The PDK used here is ASAP7 with modified .lib files: the timing, capacitance and power values were changed, while the .lef, .gds and wire RC files are unchanged. All results below are for the modified .lib, and differ from what the original PDK gives.

**src/rtl/dp_sched_ctrl.sv**
```systemverilog
`default_nettype none
// dp_sched_ctrl: round-robin two-channel scheduler driving a shared multiply/complement datapath.
// Rev 1.0 - initial release.
module dp_sched_ctrl #(
   parameter int LAT   = 2,
   parameter int CNT_W = 8
) (
   input  logic             clk,
   input  logic             res,
   input  logic             req0,
   input  logic             req1,
   input  logic [3:0]       a0,
   input  logic [3:0]       b0,
   input  logic [3:0]       a1,
   input  logic [3:0]       b1,
   input  logic             comp0,
   input  logic             comp1,
   output logic             ack0,
   output logic             ack1,
   output logic [3:0]       dp_a,
   output logic [3:0]       dp_b,
   output logic             dp_en_in,
   output logic             dp_en_out,
   output logic             dp_sw,
   input  logic [7:0]       dp_data,
   output logic             rsp_valid,
   output logic             rsp_id,
   output logic [7:0]       rsp_data,
   output logic             busy,
   output logic [CNT_W-1:0] done_cnt
);

   typedef enum logic [1:0] {
      IDLE  = 2'd0,
      ISSUE = 2'd1,
      WAIT  = 2'd2,
      RESP  = 2'd3
   } state_t;

   localparam logic [3:0] WAIT_LOAD = 4'(LAT - 1);

   state_t     state, state_nx;
   logic       last_id;
   logic       op_id;
   logic       gnt_id;
   logic       any_req;
   logic [3:0] wcnt;

   assign any_req = req0 | req1;
   // Under contention the channel that did not win last time gets the grant.
   assign gnt_id  = (req0 & req1) ? ~last_id : req1;

   always_comb begin
      state_nx = state;
      case (state)
         IDLE:    if (any_req) state_nx = ISSUE;
         ISSUE:   state_nx = WAIT;
         WAIT:    if (wcnt == 4'd0) state_nx = RESP;
         RESP:    state_nx = IDLE;
         default: state_nx = IDLE;
      endcase
   end

   // Outputs are registered from the transition being taken, so they line up with the new state.
   always_ff @(posedge clk) begin
      if (res) begin
         state     <= IDLE;
         last_id   <= 1'b1;
         op_id     <= 1'b0;
         wcnt      <= 4'd0;
         ack0      <= 1'b0;
         ack1      <= 1'b0;
         dp_a      <= 4'd0;
         dp_b      <= 4'd0;
         dp_en_in  <= 1'b0;
         dp_en_out <= 1'b0;
         dp_sw     <= 1'b0;
         rsp_valid <= 1'b0;
         rsp_id    <= 1'b0;
         rsp_data  <= 8'd0;
         busy      <= 1'b0;
         done_cnt  <= '0;
      end else begin
         state     <= state_nx;
         busy      <= (state_nx != IDLE);
         ack0      <= 1'b0;
         ack1      <= 1'b0;
         dp_en_in  <= 1'b0;
         rsp_valid <= 1'b0;
         case (state)
            IDLE: begin
               if (any_req) begin
                  op_id    <= gnt_id;
                  last_id  <= gnt_id;
                  ack0     <= ~gnt_id;
                  ack1     <= gnt_id;
                  dp_en_in <= 1'b1;
                  dp_a     <= gnt_id ? a1 : a0;
                  dp_b     <= gnt_id ? b1 : b0;
                  dp_sw    <= gnt_id ? comp1 : comp0;
               end
            end
            ISSUE: begin
               wcnt      <= WAIT_LOAD;
               dp_en_out <= 1'b1;
            end
            WAIT: begin
               if (wcnt == 4'd0) begin
                  dp_en_out <= 1'b0;
                  rsp_data  <= dp_data;
                  rsp_id    <= op_id;
                  rsp_valid <= 1'b1;
                  done_cnt  <= done_cnt + CNT_W'(1);
               end else begin
                  wcnt <= wcnt - 4'd1;
               end
            end
            RESP: begin
               dp_a  <= 4'd0;
               dp_b  <= 4'd0;
               dp_sw <= 1'b0;
            end
            default: ;
         endcase
      end
   end

endmodule
`default_nettype wire

```
**config.mk**
```make
export PLATFORM = asap7
export DESIGN_NAME = dp_sched_ctrl
export DESIGN_NICKNAME = d
export VERILOG_FILES = /design/src/rtl/dp_sched_ctrl.sv
export SDC_FILE = /design/constraint.sdc
export NUM_CORES = 1
export LEC_CHECK = 0
export BUFFER_PORTS_ARGS = -buffer_cell BUFx2_ASAP7_75t_R
export CAP_MARGIN = 10
export CELL_PAD_IN_SITES_DETAIL_PLACEMENT = 0
export CELL_PAD_IN_SITES_GLOBAL_PLACEMENT = 2
export CORE_MARGIN = 1.5
export CORE_UTILIZATION = 32
export CORNER = WC
export CTS_CLUSTER_DIAMETER = 30
export CTS_CLUSTER_SIZE = 30
export DETAILED_ROUTE_END_ITERATION = 16
export GPL_ROUTABILITY_DRIVEN = 0
export GPL_TIMING_DRIVEN = 0
export PLACE_DENSITY = 0.81
export SLEW_MARGIN = 5
export SYNTH_ARGS = -nofsm -noshare
export SYNTH_HDL_FRONTEND = slang
export SYNTH_SLANG_ARGS = --single-unit
export WC_NLDM_LIB_FILES = /design/modified/asap7sc7p5t_AO_RVT_SS_nldm_211120.lib /design/modified/asap7sc7p5t_INVBUF_RVT_SS_nldm_220122.lib /design/modified/asap7sc7p5t_OA_RVT_SS_nldm_211120.lib /design/modified/asap7sc7p5t_SIMPLE_RVT_SS_nldm_211120.lib /design/modified/asap7sc7p5t_SEQ_RVT_SS_nldm_220123.lib
```
**constraint.sdc**
```tcl
# times in ps, capacitances in fF
create_clock -name clk -period 390 [get_ports clk]
set_input_delay 0 -clock clk [delete_from_list [all_inputs] [get_ports clk]]
set_output_delay 0 -clock clk [all_outputs]
set_load 3 [all_outputs]
```
**asap7_excerpts/config.mk**
```make
# From asap7/config.mk (excerpt)
# The design's config.mk overrides what is set with ?=.
export DONT_USE_CELLS          = *x1p*_ASAP7* *xp*_ASAP7*
export DONT_USE_CELLS          += SDF* ICG*
export MIN_ROUTING_LAYER       ?= M2
export MIN_CLK_ROUTING_LAYER   ?= M4
export MAX_ROUTING_LAYER       ?= M7
```
**asap7_excerpts/tech.lef**
```lef
# From asap7/lef/asap7_tech_1x_201209.lef (excerpt)
LAYER M2
  TYPE ROUTING ;
  DIRECTION HORIZONTAL ;
  WIDTH 0.018 ;
  PITCH 0.045 0.036 ;
END M2
LAYER M3
  TYPE ROUTING ;
  DIRECTION VERTICAL ;
  PITCH 0.036 ;
  WIDTH 0.018 ;
END M3
LAYER M4
  TYPE ROUTING ;
  DIRECTION HORIZONTAL ;
  PITCH 0.048 ;
  WIDTH 0.024 ;
END M4
LAYER M5
  TYPE ROUTING ;
  DIRECTION VERTICAL ;
  PITCH 0.048 ;
  WIDTH 0.024 ;
END M5
LAYER M6
  TYPE ROUTING ;
  DIRECTION HORIZONTAL ;
  PITCH 0.064 ;
  WIDTH 0.032 ;
END M6
LAYER M7
  TYPE ROUTING ;
  DIRECTION VERTICAL ;
  PITCH 0.064 ;
  WIDTH 0.032 ;
  TYPE ROUTING ;
  DIRECTION VERTICAL ;
END M7
# From asap7/lef/asap7sc7p5t_28_R_1x_220121a.lef (excerpt)
SITE asap7sc7p5t
  CLASS CORE ;
  SIZE 0.054 BY 0.270 ;
END asap7sc7p5t
```
**asap7_excerpts/setRC.tcl**
```tcl
# From asap7/setRC.tcl (excerpt)
# kohm/um and fF/um, for estimates until the routed wires are extracted.
set_layer_rc -layer M2 -resistance 4.62311E-02 -capacitance 1.84542E-01
set_layer_rc -layer M3 -resistance 3.63251E-02 -capacitance 1.53955E-01
set_layer_rc -layer M4 -resistance 2.03083E-02 -capacitance 1.89434E-01
set_layer_rc -layer M5 -resistance 1.93005E-02 -capacitance 1.71593E-01
set_layer_rc -layer M6 -resistance 1.18619E-02 -capacitance 1.76146E-01
set_layer_rc -layer M7 -resistance 1.25311E-02 -capacitance 1.47030E-01
set_wire_rc -signal -resistance 3.23151E-02 -capacitance 1.73323E-01
set_wire_rc -clock -resistance 5.13971E-02 -capacitance 1.44549E-01
```
**asap7_excerpts/modified/cells.lib**
```liberty
/* modified .lib: these are not the original PDK's values */
/* An excerpt, not the whole library; the values are the modified ones that the flow read. It holds,
   for a selection of cell families, the type with the most instances after synthesis (run 1). Some
   cells of the worst setup path after synthesis (run 1) are included. Some of that path's arcs have
   their delay table, with only the index points near the path's slews and loads. Of an arc's
   conditions, only those that set its delay on the path are kept. The other tables are samples, cut
   to their first index points. All files have the units and conditions of the first. Everything
   else is left out. */
/* /design/modified/asap7sc7p5t_AO_RVT_SS_nldm_211120.lib (modified) */
library (asap7sc7p5t_AO_RVT_SS_nldm_211120) {
  delay_model : table_lookup;
  capacitive_load_unit (1,ff);
  leakage_power_unit : "1pW";
  time_unit : "1ps";
  voltage_unit : "1V";
  nom_voltage : 0.63;
  lu_table_template (delay_template_7x7_x1) {
    variable_1 : input_net_transition;
    variable_2 : total_output_net_capacitance;
  }
  cell (AO21x1_ASAP7_75t_R) {
    area : 0.08748;
    leakage_power () {
      value : 2154.02;
    }
    pin (Y) {
      direction : output;
      function : "(A1 * A2) + (B)";
      timing () {
        related_pin : "A1";
        timing_sense : positive_unate;
        timing_type : combinational;
        cell_rise (delay_template_7x7_x1) {
          index_1 ("5, 10");
          index_2 ("0.72, 1.44");
          values ( \
            "20.3602, 24.6927", \
            "21.4021, 25.7372" \
          );
        }
      }
    }
    pin (A1) {
      direction : input;
      capacitance : 0.4682;
    }
    pin (A2) {
      direction : input;
      capacitance : 0.480709;
    }
    pin (B) {
      direction : input;
      capacitance : 0.481518;
    }
  }
}
/* /design/modified/asap7sc7p5t_INVBUF_RVT_SS_nldm_220122.lib (modified) */
library (asap7sc7p5t_INVBUF_RVT_SS_nldm_211120) {
  lu_table_template (delay_template_7x7_x1) {
    variable_1 : input_net_transition;
    variable_2 : total_output_net_capacitance;
  }
  power_lut_template (power_template_7x7_x1) {
    variable_1 : input_transition_time;
    variable_2 : total_output_net_capacitance;
  }
  cell (BUFx2_ASAP7_75t_R) {
    area : 0.0729;
    leakage_power () {
      value : 3413.48;
    }
    pin (Y) {
      direction : output;
      function : "A";
      internal_power () {
        related_pin : "A";
        rise_power (power_template_7x7_x1) {
          index_1 ("5, 10, 20");
          index_2 ("1.44, 2.88, 5.76");
          values ( \
            "0.182122, 0.190417, 0.196909", \
            "0.179605, 0.187622, 0.194183", \
            "0.174065, 0.180859, 0.187785" \
          );
        }
      }
    }
    pin (A) {
      direction : input;
      capacitance : 0.329225;
    }
  }
  cell (BUFx6f_ASAP7_75t_R) {
    area : 0.1458;
    pin (Y) {
      direction : output;
      function : "A";
      timing () {
        related_pin : "A";
        timing_sense : positive_unate;
        timing_type : combinational;
        cell_rise (delay_template_7x7_x1) {
          index_1 ("10, 20, 40");
          index_2 ("2.88, 5.76");
          values ( \
            "17.9483, 21.0302", \
            "20.8722, 23.8772", \
            "26.1434, 29.1293" \
          );
        }
      }
    }
    pin (A) {
      direction : input;
      capacitance : 0.727506;
    }
  }
  cell (INVx1_ASAP7_75t_R) {
    area : 0.04374;
    leakage_power () {
      value : 1131.45;
    }
    pin (Y) {
      direction : output;
      function : "!A";
      timing () {
        related_pin : "A";
        timing_sense : negative_unate;
        timing_type : combinational;
        cell_rise (delay_template_7x7_x1) {
          index_1 ("5, 10");
          index_2 ("0.72, 1.44, 2.88");
          values ( \
            "10.3335, 15.2082, 24.8338", \
            "12.1737, 17.0821, 26.7187" \
          );
        }
      }
    }
    pin (A) {
      direction : input;
      capacitance : 0.405136;
    }
  }
}
/* /design/modified/asap7sc7p5t_OA_RVT_SS_nldm_211120.lib (modified) */
library (asap7sc7p5t_OA_RVT_SS_nldm_211120) {
  lu_table_template (delay_template_7x7_x1) {
    variable_1 : input_net_transition;
    variable_2 : total_output_net_capacitance;
  }
  power_lut_template (power_template_7x7_x1) {
    variable_1 : input_transition_time;
    variable_2 : total_output_net_capacitance;
  }
  cell (OA211x2_ASAP7_75t_R) {
    area : 0.11664;
    leakage_power () {
      value : 3434.42;
    }
    pin (Y) {
      direction : output;
      function : "(A1 * B * C) + (A2 * B * C)";
      timing () {
        related_pin : "A1";
        timing_sense : positive_unate;
        timing_type : combinational;
        cell_rise (delay_template_7x7_x1) {
          index_1 ("5, 10");
          index_2 ("1.44, 2.88");
          values ( \
            "40.8606, 47.9071", \
            "42.3591, 49.3883" \
          );
        }
      }
      internal_power () {
        related_pin : "C";
        when : "(!A1 * A2 * B)";
        rise_power (power_template_7x7_x1) {
          index_1 ("5, 10, 20");
          index_2 ("1.44, 2.88");
          values ( \
            "0.206212, 0.211616", \
            "0.205242, 0.210662", \
            "0.203535, 0.209385" \
          );
        }
      }
    }
    pin (A1) {
      direction : input;
      capacitance : 0.307712;
    }
    pin (A2) {
      direction : input;
      capacitance : 0.327354;
    }
    pin (B) {
      direction : input;
      capacitance : 0.248161;
    }
    pin (C) {
      direction : input;
      capacitance : 0.255106;
    }
  }
}
/* /design/modified/asap7sc7p5t_SIMPLE_RVT_SS_nldm_211120.lib (modified) */
library (asap7sc7p5t_SIMPLE_RVT_SS_nldm_211120) {
  lu_table_template (delay_template_7x7_x1) {
    variable_1 : input_net_transition;
    variable_2 : total_output_net_capacitance;
  }
  cell (AND2x2_ASAP7_75t_R) {
    area : 0.08748;
    leakage_power () {
      value : 3161.84;
    }
    pin (Y) {
      direction : output;
      function : "(A * B)";
    }
    pin (A) {
      direction : input;
      capacitance : 0.353522;
    }
    pin (B) {
      direction : input;
      capacitance : 0.387407;
    }
  }
  cell (AND3x1_ASAP7_75t_R) {
    area : 0.08748;
    pin (Y) {
      direction : output;
      function : "(A * B * C)";
      timing () {
        related_pin : "C";
        timing_sense : positive_unate;
        timing_type : combinational;
        cell_rise (delay_template_7x7_x1) {
          index_1 ("20, 40, 80");
          index_2 ("0.72, 1.44");
          values ( \
            "49.4451, 57.1936", \
            "54.4286, 62.2072", \
            "62.4904, 70.4869" \
          );
        }
      }
    }
    pin (A) {
      direction : input;
      capacitance : 0.433448;
    }
    pin (B) {
      direction : input;
      capacitance : 0.403795;
    }
    pin (C) {
      direction : input;
      capacitance : 0.403171;
    }
  }
  cell (AND4x1_ASAP7_75t_R) {
    area : 0.10206;
    pin (Y) {
      direction : output;
      function : "(A * B * C * D)";
      timing () {
        related_pin : "D";
        timing_sense : positive_unate;
        timing_type : combinational;
        cell_rise (delay_template_7x7_x1) {
          index_1 ("10, 20, 40");
          index_2 ("0.72, 1.44, 2.88");
          values ( \
            "58.7739, 67.3556, 81.8878", \
            "61.2851, 69.8894, 84.3883", \
            "65.724, 74.283, 88.7381" \
          );
        }
      }
    }
    pin (A) {
      direction : input;
      capacitance : 0.436918;
    }
    pin (B) {
      direction : input;
      capacitance : 0.403643;
    }
    pin (C) {
      direction : input;
      capacitance : 0.400774;
    }
    pin (D) {
      direction : input;
      capacitance : 0.41592;
    }
  }
  cell (NAND2x1_ASAP7_75t_R) {
    area : 0.08748;
    leakage_power () {
      value : 958.706;
    }
    pin (Y) {
      direction : output;
      function : "(!A) + (!B)";
      timing () {
        related_pin : "A";
        timing_sense : negative_unate;
        timing_type : combinational;
        cell_rise (delay_template_7x7_x1) {
          index_1 ("5, 10, 20");
          index_2 ("0.72, 1.44, 2.88");
          values ( \
            "22.0405, 29.0292, 42.7122", \
            "24.4614, 31.5102, 45.2499", \
            "29.6704, 36.6764, 50.4166" \
          );
        }
      }
    }
    pin (A) {
      direction : input;
      capacitance : 0.628931;
    }
    pin (B) {
      direction : input;
      capacitance : 0.628622;
    }
  }
  cell (NOR2x1_ASAP7_75t_R) {
    area : 0.08748;
    leakage_power () {
      value : 1474.26;
    }
    pin (Y) {
      direction : output;
      function : "(!A * !B)";
      timing () {
        related_pin : "A";
        timing_sense : negative_unate;
        timing_type : combinational;
        cell_rise (delay_template_7x7_x1) {
          index_1 ("5, 10");
          index_2 ("0.72, 1.44, 2.88");
          values ( \
            "12.5502, 16.7353, 25.0142", \
            "14.0191, 18.2353, 26.5481" \
          );
        }
      }
    }
    pin (A) {
      direction : input;
      capacitance : 0.667546;
    }
    pin (B) {
      direction : input;
      capacitance : 0.678514;
    }
  }
  cell (OR2x2_ASAP7_75t_R) {
    area : 0.08748;
    leakage_power () {
      value : 3318.5;
    }
    pin (Y) {
      direction : output;
      function : "(A) + (B)";
      timing () {
        related_pin : "A";
        timing_sense : positive_unate;
        timing_type : combinational;
        cell_rise (delay_template_7x7_x1) {
          index_1 ("5, 10");
          index_2 ("1.44, 2.88");
          values ( \
            "24.6494, 29.6633", \
            "26.4287, 31.4379" \
          );
        }
      }
    }
    pin (A) {
      direction : input;
      capacitance : 0.368967;
    }
    pin (B) {
      direction : input;
      capacitance : 0.37972;
    }
  }
  cell (XNOR2x1_ASAP7_75t_R) {
    area : 0.17496;
    leakage_power () {
      value : 3589.52;
    }
    pin (Y) {
      direction : output;
      function : "(A * B) + (!A * !B)";
      timing () {
        related_pin : "B";
        timing_sense : positive_unate;
        timing_type : combinational;
        when : "A";
        cell_rise (delay_template_7x7_x1) {
          index_1 ("10, 20");
          index_2 ("0.72, 1.44");
          values ( \
            "43.4702, 48.3065", \
            "47.2351, 52.0689" \
          );
        }
      }
    }
    pin (A) {
      direction : input;
      capacitance : 1.05876;
    }
    pin (B) {
      direction : input;
      capacitance : 1.06546;
    }
  }
}
/* /design/modified/asap7sc7p5t_SEQ_RVT_SS_nldm_220123.lib (modified) */
library (asap7sc7p5t_SEQ_RVT_SS_nldm_220123) {
  lu_table_template (delay_template_7x7) {
    variable_1 : input_net_transition;
    variable_2 : total_output_net_capacitance;
  }
  power_lut_template (passive_power_template_7x1) {
    variable_1 : input_transition_time;
  }
  cell (DFFHQNx1_ASAP7_75t_R) {
    area : 0.2916;
    leakage_power () {
      value : 2770.45;
    }
    pin (QN) {
      direction : output;
      function : "IQN";
      timing () {
        related_pin : "CLK";
        timing_sense : non_unate;
        timing_type : rising_edge;
        cell_rise (delay_template_7x7) {
          index_1 ("5, 10");
          index_2 ("0.72, 1.44, 2.88");
          values ( \
            "60.6263, 67.3505, 78.3612", \
            "62.2164, 68.9361, 79.952" \
          );
        }
      }
    }
    pin (CLK) {
      direction : input;
      capacitance : 0.406441;
      internal_power () {
        when : "(!D * !QN)";
        fall_power (passive_power_template_7x1) {
          index_1 ("5, 10");
          values ( \
            "0.568641, 0.565991" \
          );
        }
      }
    }
    pin (D) {
      direction : input;
      capacitance : 0.477501;
    }
    ff (IQN,IQNN) {
      clocked_on : "CLK";
      next_state : "!D";
    }
  }
}
```
(results with the modified .lib)
# After elaboration in Yosys (flattened, before gate mapping)
# Index checks and enable logic that the tools add are counted.
# classes
reduce_logical,13
muxes,19
n_lt_le_gt_ge,0
n_addsub,2
multipliers,0
n_eq_ne,6
n_shift,0
n_bitwise,7
div,0
# op_table
op,count
$pmux 4 s2,3
$mux 4,5
$reduce_and 2->1,5
$add 8x1->8 const B,1
$pmux 2 s4,1
$mux 1,6
$ne 2x2->1 const B,3
$reduce_bool 2->1,3
$not 1->1,5
$eq 2x2->1 const B,2
$logic_not 4->1,1
$mux 2,2
$pmux 1 s2,2
$reduce_or 2->1,2
$sub 4x1->4 const B,1
$reduce_or 3->1,1
$eq 2x1->1 const B,1
$logic_not 2->1,1
$and 1x1->1,1
$or 1x1->1,1
# totals
rom_bits,0
latch_bits,0
output_inout_bits,32
reg_bits,40
memories,0
inputBits,30
ram_bits,0

# Logic depth before layout (Yosys ltp)
# Gate-level depths: netlist (run 1).
# depth
depth_word,5
depth_mapped,8

# Worst setup path after synthesis (run 1)
# Ideal clock, no wire load.
# synth_path
kind,register to register
from,register state[0]
to,register done_cnt[0]
arrival_ps,317.8
slack_ps,47.2
required_time_ps,365.0
synth_period_minus_slack_ps,342.8
path_stages_with_launch,7
cell_sequence,DFFHQNx1 > BUFx6f > AND4x1 > AND3x1 > BUFx6f > XNOR2x1 > AND2x4
# synth_between
elab_chain_len,2
# synth_rtl
item,line,text
start: declaration,42,"state_t state, state_nx;"
start signal: assignment,84,state <= state_nx;
$eq 2x2->1,90,case (state)
$reduce_and 2->1 (no line),-,
end signal: assignment,113,done_cnt <= done_cnt + CNT_W'(1);
end: declaration,30,output logic [CNT_W-1:0] done_cnt
# No other way between the ends.
# A chain may end at the register's enable or synchronous reset.

# Worst setup path after layout (run 1)
# layout_path
from,register wcnt[0]
to,register wcnt[1]
# layout_between
elab_chain_len,3
elab_cells_between_ends,6
cone_classes,add/sub (1); eq/ne (1); mux (2); reduce/logical (2)
# layout_rtl
item,line,text
start: declaration,47,logic [3:0] wcnt;
start signal: assignment,115,wcnt <= wcnt - 4'd1;
$sub 4x1->4 or $logic_not 4->1 (tied branches),"115, 108",
$mux 4 or $ne 2x2->1 (tied branches),-,
$pmux 4 s2 or $reduce_and 2->1 (tied branches),-,
# Several ways; a longest one is shown, not always the timed one. The select of a mux whose other input is x is not followed.

# The excerpt's cells in the synthesized netlist (run 1)
# synth_cells_by_type
cell_type,count,total_area_um2
INVx1,42,1.837
DFFHQNx1,40,11.664
BUFx2,37,2.697
OA211x2,23,2.683
AO21x1,17,1.487
OR2x2,9,0.787
NAND2x1,6,0.525
NOR2x1,6,0.525
AND2x2,4,0.350
AND3x1,4,0.350
BUFx6f,3,0.437
AND4x1,2,0.204
XNOR2x1,1,0.175
types not in the excerpt (13),41,4.578
total,235,28.300

# Worst setup path after synthesis (run 1), arc by arc
# Ideal clock, no wire load.
# synth_launch
kind,register to register
launch_clock_arrival_ps,0.0
# synth_path_arcs
cell_type,arc,edge_in_out,input_slew_ps,load_cap_fF,arc_delay_ps
DFFHQNx1,CLK -> QN,rise -> rise,0.0,0.73,59.1
BUFx6f,A -> Y,rise -> rise,24.8,4.00,23.3
AND4x1,D -> Y,rise -> rise,12.9,1.47,68.4
AND3x1,C -> Y,rise -> rise,44.5,0.73,55.4
BUFx6f,A -> Y,rise -> rise,27.8,4.47,24.6
XNOR2x1,B -> Y,rise -> rise,13.8,0.72,44.9
AND2x4,B -> Y,rise -> rise,35.7,0.48,42.1
# synth_capture
arrival_ps,317.8
required_time_ps,365.0
slack_ps,47.2

(results with the modified .lib)
==> results of run 1 <==
layer usage:
metal	up-vias	wire [um]	share of wire, %	GRT usage (%)
M7	-	0	0	0
M6	0	0	0	0
M5	0	57	9.4	2.75
M4	54	34	5.6	1.41
M3	110	278	46	9.44
M2	1075	235	39	10.9
M1	893	-	-	-
tightest hold or removal path: stages:
cell and delay, ps:
BUFx2_ASAP7_75t_R 18, AO21x1_ASAP7_75t_R 23, AO32x1_ASAP7_75t_R 28, BUFx2_ASAP7_75t_R 21
cells by family after synthesis:
group           Yosys count
simple gates             44
flops                    40
buf+inv                  85
xor+xnor                  1
compound gates           65
cells in the mapped netlist (5+ instances only):
cell	count	area, sq um
DFFHQNx1_ASAP7_75t_R	40	11.7
AO32x1_ASAP7_75t_R	9	1.05
NAND2x1_ASAP7_75t_R	6	0.525
NOR2x1_ASAP7_75t_R	6	0.525
INVx1_ASAP7_75t_R	42	1.84
BUFx2_ASAP7_75t_R	37	2.70
OR2x2_ASAP7_75t_R	9	0.787
AO21x1_ASAP7_75t_R	17	1.49
OAI21x1_ASAP7_75t_R	5	0.583
OA211x2_ASAP7_75t_R	23	2.68
OR4x1_ASAP7_75t_R	5	0.510
where the power goes:
group	total [W]	switching (W)	internal [W]
registers	0.000153	0.00000407	0.000149
clock network	0.0000414	0.0000265	0.0000149
logic	0.000109	0.0000430	0.0000658
flip-flops by register name, summed over array words and instances, names as in the netlist, 2 cells and up:
register and flops:
dp_a 4, rsp_data 8, wcnt 4, state 2, done_cnt 8, dp_b 4
final cells by class:
cell class	instances	area (sq um)	area share, %
Clock inverter	2	0.117	0.330
Sequential cell	40	11.7	33.0
Buffer	43	3.40	9.61
Inverter	42	1.84	5.20
Multi-Input combinational cell	110	11.4	32.2
Timing Repair Buffer	63	4.59	13.0
Tap cell	68	1.98	5.61
Clock buffer	5	0.365	1.03
what timing repair did:
action / CTS / global route
setup buffers: 0 / 0
hold buffers: 3 / 0
setup endpoints to repair: 0 / 0
gates resized for setup: 0 / 0
hold endpoints to repair: 7 / 0
stage by stage:
step	hold slack [ps]	utilization (%)
floorplan	24.5	-
global placement	35.2	40.4
detailed placement	35.8	40.4
CTS	8.22	41.2
global route	5.97	41.2
finish	9.86	41.2
path summary, 6_finish.rpt:
| check | from | end | slack (ps) | cells past startpoint |
|---|---|---|---|---|
| worst max register to register | wcnt[0]$_SDFFE_PP0P_ | wcnt[1]$_SDFFE_PP0P_ | 26 | 6 |
| worst min-delay path | a0[3] | dp_a[3]$_SDFFE_PP0P_ | 10 | 4 |
| worst min register to register | done_cnt[3]$_SDFFE_PP0P_ | done_cnt[3]$_SDFFE_PP0P_ | 67 | 1 |
| worst max-delay path | wcnt[0]$_SDFFE_PP0P_ | wcnt[1]$_SDFFE_PP0P_ | 26 | 6 |
cell usage in the layout, fill, tap and decap left out:
cell / Yosys / final
BUFx2_ASAP7_75t_R: 37 / 105
INVx1_ASAP7_75t_R: 42 / 42
DFFHQNx1_ASAP7_75t_R: 40 / 40
OA211x2_ASAP7_75t_R: 23 / 23
AO21x1_ASAP7_75t_R: 17 / 17
AO32x1_ASAP7_75t_R: 9 / 9
OR2x2_ASAP7_75t_R: 9 / 9
NAND2x1_ASAP7_75t_R: 6 / 6
NOR2x1_ASAP7_75t_R: 6 / 6
OR4x1_ASAP7_75t_R: 5 / 5
OAI21x1_ASAP7_75t_R: 5 / 5
OR3x1_ASAP7_75t_R: 4 / 4
AOI21x1_ASAP7_75t_R: 4 / 4
OA21x2_ASAP7_75t_R: 4 / 4
AND2x2_ASAP7_75t_R: 4 / 4
AND3x1_ASAP7_75t_R: 4 / 4
BUFx6f_ASAP7_75t_R: 3 / 3
BUFx3_ASAP7_75t_R: 3 / 3
AND4x1_ASAP7_75t_R: 2 / 2
AND2x4_ASAP7_75t_R: 2 / 2
INVx2_ASAP7_75t_R: 0 / 2
OR5x1_ASAP7_75t_R: 1 / 1
AOI211x1_ASAP7_75t_R: 1 / 1
XNOR2x1_ASAP7_75t_R: 1 / 1
AO21x2_ASAP7_75t_R: 1 / 1
AO221x1_ASAP7_75t_R: 1 / 1
AND5x1_ASAP7_75t_R: 1 / 1
==> impl.org, run 1 <==
** Layout
- From synthesis to final layout, the design area changed by 24.9%.
- Of the cells placed in the final design, the portion with a size suffix greater than 1 is 51.1%.
- The count of cells in the finished layout, fillers not included, comes to 373.
- Antenna Diode Count :: 0
- NumNets Final :: 335
- Layout filler cell count :: about 480
- The finished cells cover 35.4 sq um.

** Timing
- At the pin with the least slew margin, the transition time is 113 ps.
- Setup violations remaining at the end of the flow were counted as 0.
- The smallest clock period supported by the final layout is computed as 364 ps.
- Maximum clock skew at final layout :: 4.70 ps
- Setup repair after global routing left no endpoint under its margin.
- Part of the cycle the worst path needs :: ~93%
- Fmax :: 2750 MHz
- Summed over all failing endpoints, the final setup total negative slack is 0 ps.
- The final-report hold violation count came to 0.
- The worst pin sits at a relative slew slack of 64.8%.
- Crit path setup slack, layout :: 26.2 ps
- Final number of max-transition violations :: 0

** Floorplanning
- The floorplan has 34 rows.
- The die covers between 150 and 200 sq um.
- Area of the placeable core :: 85.8 sq um
- Die width :: 12.4 um
- Num ports :: 62
- Die Ht :: roughly 12 um
- The initial utilization of the core area, before any placement, comes to 33.0%.

** Logic synthesis
- Counting every net in the synthesized netlist gives 265.
- Share of synthesized flip-flops with an asynchronous set or reset :: 0%
- The mapped netlist covers around 28 sq um.
- Synthesis handed over a netlist of around 240 instances.
- Mean post-synth cell area :: 0.120 sq um
- Sequential elements use 41.2% of the synthesized area.
- Predominant post-synthesis flop cell :: DFFHQNx1_ASAP7_75t_R
- Post-synthesis simple-gate area fraction :: 14.6%
- Largest family of logic cells by synthesized area :: compound AO/OA/AOI/OAI gates
- Summing the areas of all xor and xnor instances in the mapped netlist gives less than 1% of the synthesized area.
- For this run, the number of Yosys warnings is 1.
- After Yosys synthesis, full adders, half adders and majority gates account for 0% of the synthesized area.
- Synthesized-area fraction occupied by ao, oa, aoi and oai cells :: 25.1%
- After synthesis the netlist holds a flip-flop and latch count of 40.
- Distinct cell type count of the synthesized netlist :: 26

** Power
- Dividing total power by cell area gives a power density of 8590 nW/um^2.
- IR analysis of the VDD net gives a maximum drop of ~0.0016 V.
- Power comes to 0.000304 W.
- Static leakage :: 686 nW

** Worst setup path
- The critical path contains buffers and inverters numbering 2 combined.
- Critical Path Max Stage Delay :: ~90 ps
- Cell occurring most often along the worst timing path :: BUFx2_ASAP7_75t_R
- Among all stages on the critical path, the largest delay is contributed by DFFHQNx1_ASAP7_75t_R.
- Among cell families on the critical path, the largest total delay comes from simple AND/OR/NAND/NOR gates.
- Chain of cells forming the critical path :: NAND2x1 > OR5x1 > BUFx2 > AND5x1 > OA21x2 > BUFx2
- The worst setup path is captured at a flop.
- The worst setup path is of the reg -> reg kind.
- Arr. time, crit path :: ~410 ps
- STA classifies the critical path startpoint as a flop.
- Of all nets on the critical path, the largest fanout is 10.
- Required time at the worst-slack endpoint :: about 430 ps

** Place
- Summing all placed instances gives a cell area of around 35 sq um.
- Once placement completed, the tool counted placed cells totaling 363.
- Timing analysis after detailed placement gives a worst setup slack of 29.1 ps.
- Count of port buffers added during placement :: 60
- The wire-length estimate of the detail-placed layout is 464 um.

** CTS
- Max Buffers Root-to-Sink :: 2
- In this run the number of H-tree levels came out at 2.
- The tree built by TritonCTS fans out to 40 sinks.
- TritonCTS Buffers :: 5
- At the later pin of the worst-skew pair, clock insertion delay measures about 57 ps.
- Root cell of the clock tree :: BUFx2_ASAP7_75t_R
- TritonCTS built the clock tree.
- Clk pin slew, worst setup/hold paths :: 40 ps

** Route
- Total wire length :: between 600 and 700 um
- The detail route stage leaves a number of antenna-violating nets equal to 0.
- The final route contains 2132 vias.
- The first routing iteration left 61 violations.
- Vias per std cell :: 5.72
- For this run, design rule violations remaining after detail routing come to 0.
- Wire length per cell :: 1.62 um
- First-pass DRT Iterations :: 3

** Global routing
- Maximum number of pins on one net before global-route repair :: 12
- Via count of the first global-routing pass :: 2075
- The first global-routing pass estimated 969 um of wire.
- GRT Total Usage :: 4.98%
- Global routing finished with a remaining overflow of 0.

** Worst hold path
- The tightest min-delay check is of the in -> reg type.

** Run status
- The run finished with clean final reports.

** Run
- Across the run, the number of max-cap violations was 0.
Note: power is estimated with default switching activity, not from simulation.
==> inputs of run 2 (changes only) <==
--- a/config.mk
+++ b/config.mk
@@ -12,11 +12,12 @@
 export CORE_MARGIN = 1.5
 export CORE_UTILIZATION = 32
 export CORNER = WC
+export CTS_BUF_LIST = BUFx16f_ASAP7_75t_R
 export CTS_CLUSTER_DIAMETER = 30
 export CTS_CLUSTER_SIZE = 30
 export DETAILED_ROUTE_END_ITERATION = 16
 export GPL_ROUTABILITY_DRIVEN = 0
-export GPL_TIMING_DRIVEN = 0
+export GPL_TIMING_DRIVEN = 1
 export PLACE_DENSITY = 0.81
 export SLEW_MARGIN = 5
 export SYNTH_ARGS = -nofsm -noshare
(results with the modified .lib)
==> impl.org, run 2 (same netlist as run 1, synthesis figures left out) <==
** CTS
- Number of buffers added for setup after CTS :: 0
- Buffers inserted during clock tree synthesis total 5.
- The clock reaches the later pin of the worst-skew pair after 41 ps.
- Clk pin slew, worst setup/hold paths :: 11 ps
- Count of instances resized after the clock tree is built :: 0
- The cell sitting at the root of the clock tree is a BUFx16f_ASAP7_75t_R.
- CTS tree :: done
- Counting every sink on the clock net gives 40.
- Counting along the longest clock path gives a buffer depth of 2.
- CTS hold repair buffers :: 1
- H-tree level count :: 2

** Floorplanning
- The die is 12.4 um tall.
- Once the floorplan was initialized, standard cells occupied 33.0% of the core.
- The total area inside the core boundary comes to 85.8 sq um.
- Die footprint :: 154 sq um
- Number of rows created at floorplan :: 34
- The floorplan step set the die width to roughly 12 um.
- Num ports :: 62

** Global routing
- M4 layer usage reported by global route :: 1.73%
- In the global route stage, M3 resource usage came out at about 8.7%.
- Via count of the first global-routing pass :: 2005
- Maximum number of pins on one net before global-route repair :: 20
- GRT Total Usage :: 4.73%
- Total congestion overflow :: 0
- Routing layer with the top usage in global route :: M2
- Global-route track usage on M2 :: 9.93%
- The first global-routing pass estimated around 930 um of wire.

** Route
- After detailed routing, the number of remaining DRC violations is 0.
- Total wire length :: between 500 and 600 um
- Count of vias placed by the detailed router :: ~2000
- In the routed layout, each cell is associated on average with a via count of 5.88.
- Number of routed nets with antenna violations :: 0
- First-pass DRT Iterations :: 2
- Number of DRC violations after detailed-routing iteration 0 :: 57
- After detailed routing, the average wire length per cell comes to 1.70 um.

** Timing
- Setup violations remaining at the end of the flow were counted as 0.
- Setup TNS :: 0 ps
- Crit path time final :: 331 ps
- The final-report hold violation count came to 0.
- After layout, the worst path uses between 80 and 90% of the clock period.
- The worst pin sits at a relative slew slack of 62.1%.
- Final number of max-transition violations :: 0
- Worst-margin pin slew :: 121 ps
- RSZ-0062 raised after global routing :: false
- Fmax :: about 3000 MHz
- Maximum clock skew at final layout :: 2.18 ps

** Power
- Net switching power :: 0.0000767 W
- P_int :: 0.000304 W
- The analysis attributes to cell leakage a power of 663 nW.
- P per Cell Area :: about 11000 nW/um^2
- Combinational cells account for between 20% and 30% of the total power.
- The worst-case IR drop observed on VDD is roughly 0.0028 V.
- Sw frac :: 20.1%
- Fraction of power consumed by the clock network :: 32.6%
- Post-layout total power :: 0.000382 W
- The share of total power dissipated in sequential elements is 41.1%.

** Layout
- Multi-input combinational cell area :: 11.4 sq um
- Across the whole layout, storage elements account for 11.7 sq um.
- Most frequent standard cell in the layout excluding fill and tap cells :: BUFx2_ASAP7_75t_R
- The repair_antennas step left the layout with diodes totalling 0.
- The area growth from synthesis to layout is 22.2%.
- Share of layout cells above drive strength 1 :: 45.0%
- Most frequent cells in the layout :: BUFx2_ASAP7_75t_R, INVx1_ASAP7_75t_R, DFFHQNx1_ASAP7_75t_R
- After the last flow step, the layout net total stands at about 300.
- Cells fill 40.3% of the core in the end.
- The largest registers in the layout are done_cnt x8, rsp_data x8.
- The filler cells instantiated in the layout total 459.

** Worst hold path
- In this run the worst hold path is classified as in -> reg.
- Cells on Worst Hold Path :: 3

** Worst setup path
- Maximum fanout along the worst path :: 17
- For the worst setup path, the data arrival time is 353 ps.
- Cell depth of the worst flop-to-flop path :: 5
- For the worst setup path, the data required time is 412 ps.
- Element type at the critical path start :: flop
- STA classifies the critical path endpoint as a flop.
- Critical path type :: reg -> reg

** Place
- Input and output buffers added on the ports amount to 61.
- After legalization and detailed placement, the total HPWL measured 442 um.

** Run
- Number of maximum-capacitance violations :: 0

** Run status
- Run status :: completed
[run 2: cell types whose count changed in the layout (fill, tap and decap cells not counted)]
cell / before / now
BUFx3_ASAP7_75t_R: 3 / 0
BUFx2_ASAP7_75t_R: 105 / 62
BUFx16f_ASAP7_75t_R: 0 / 5
BUFx6f_ASAP7_75t_R: 3 / 10
[run 2: through the flow]
stage | hold WS, ps | instances | cell area (sq um) | setup slack [ps]
6_report | 7.34 | 339 | 34.6 | 59.0
3_5_place_dp | 34.2 | 331 | 32.8 | 53.0
2_1_floorplan | 24.5 | 235 | 28.3 | 47.2
5_1_grt | 10.7 | 339 | 34.6 | 45.3
3_3_place_gp | 34.7 | 331 | 32.8 | 55.9
4_1_cts | 8.27 | 339 | 34.6 | 57.5
[run 2: layout make-up]
| type | count | share of cell area [%] |
|---|---|---|
| Timing Repair Buffer | 72 | 17.3 |
| Clock inverter | 2 | 0.337 |
| Clock buffer | 5 | 4.64 |
| Multi-Input combinational cell | 110 | 33.0 |
| Inverter | 42 | 5.31 |
| Sequential cell | 40 | 33.7 |
| Tap cell | 68 | 5.73 |
[run 2: path summary, 6_finish.rpt]
| kind | startpoint | slack (ps) | end |
|---|---|---|---|
| worst max register to register | wcnt[1]$_SDFFE_PP0P_ | 59 | done_cnt[2]$_SDFFE_PP0P_ |
| worst min-delay path | res | 7 | done_cnt[7]$_SDFFE_PP0P_ |
| worst max-delay path | wcnt[1]$_SDFFE_PP0P_ | 59 | done_cnt[2]$_SDFFE_PP0P_ |
| worst min register to register | done_cnt[3]$_SDFFE_PP0P_ | 69 | done_cnt[3]$_SDFFE_PP0P_ |
[run 2: per-layer routing]
layer / wire length [um] / share of wire [%] / vias to the layer above
M3: 256 / 44 / 115
M1: - / - / 826
M2: 222 / 39 / 998
M6: 0 / 0 / 0
M7: 0 / 0 / -
M4: 37 / 6.4 / 54
M5: 59 / 10 / 0
[run 2: power by group through the flow]
stage	combinational, W	sequential, W	clock (W)
after floorplan	0.0000846	0.000157	0
after global placement	0.000101	0.000159	0
after detailed placement	0.000101	0.000159	0
after CTS	0.000102	0.000157	0.000126
after global routing	0.000106	0.000158	0.000130
final	0.000100	0.000157	0.000124
[run 2: worst max-delay path, stage by stage (launching register included)]
cell and delay [ps]:
DFFHQNx1_ASAP7_75t_R 68, AND4x1_ASAP7_75t_R 74, AND3x1_ASAP7_75t_R 68, BUFx6f_ASAP7_75t_R 33, AO21x1_ASAP7_75t_R 23, AND3x1_ASAP7_75t_R 45
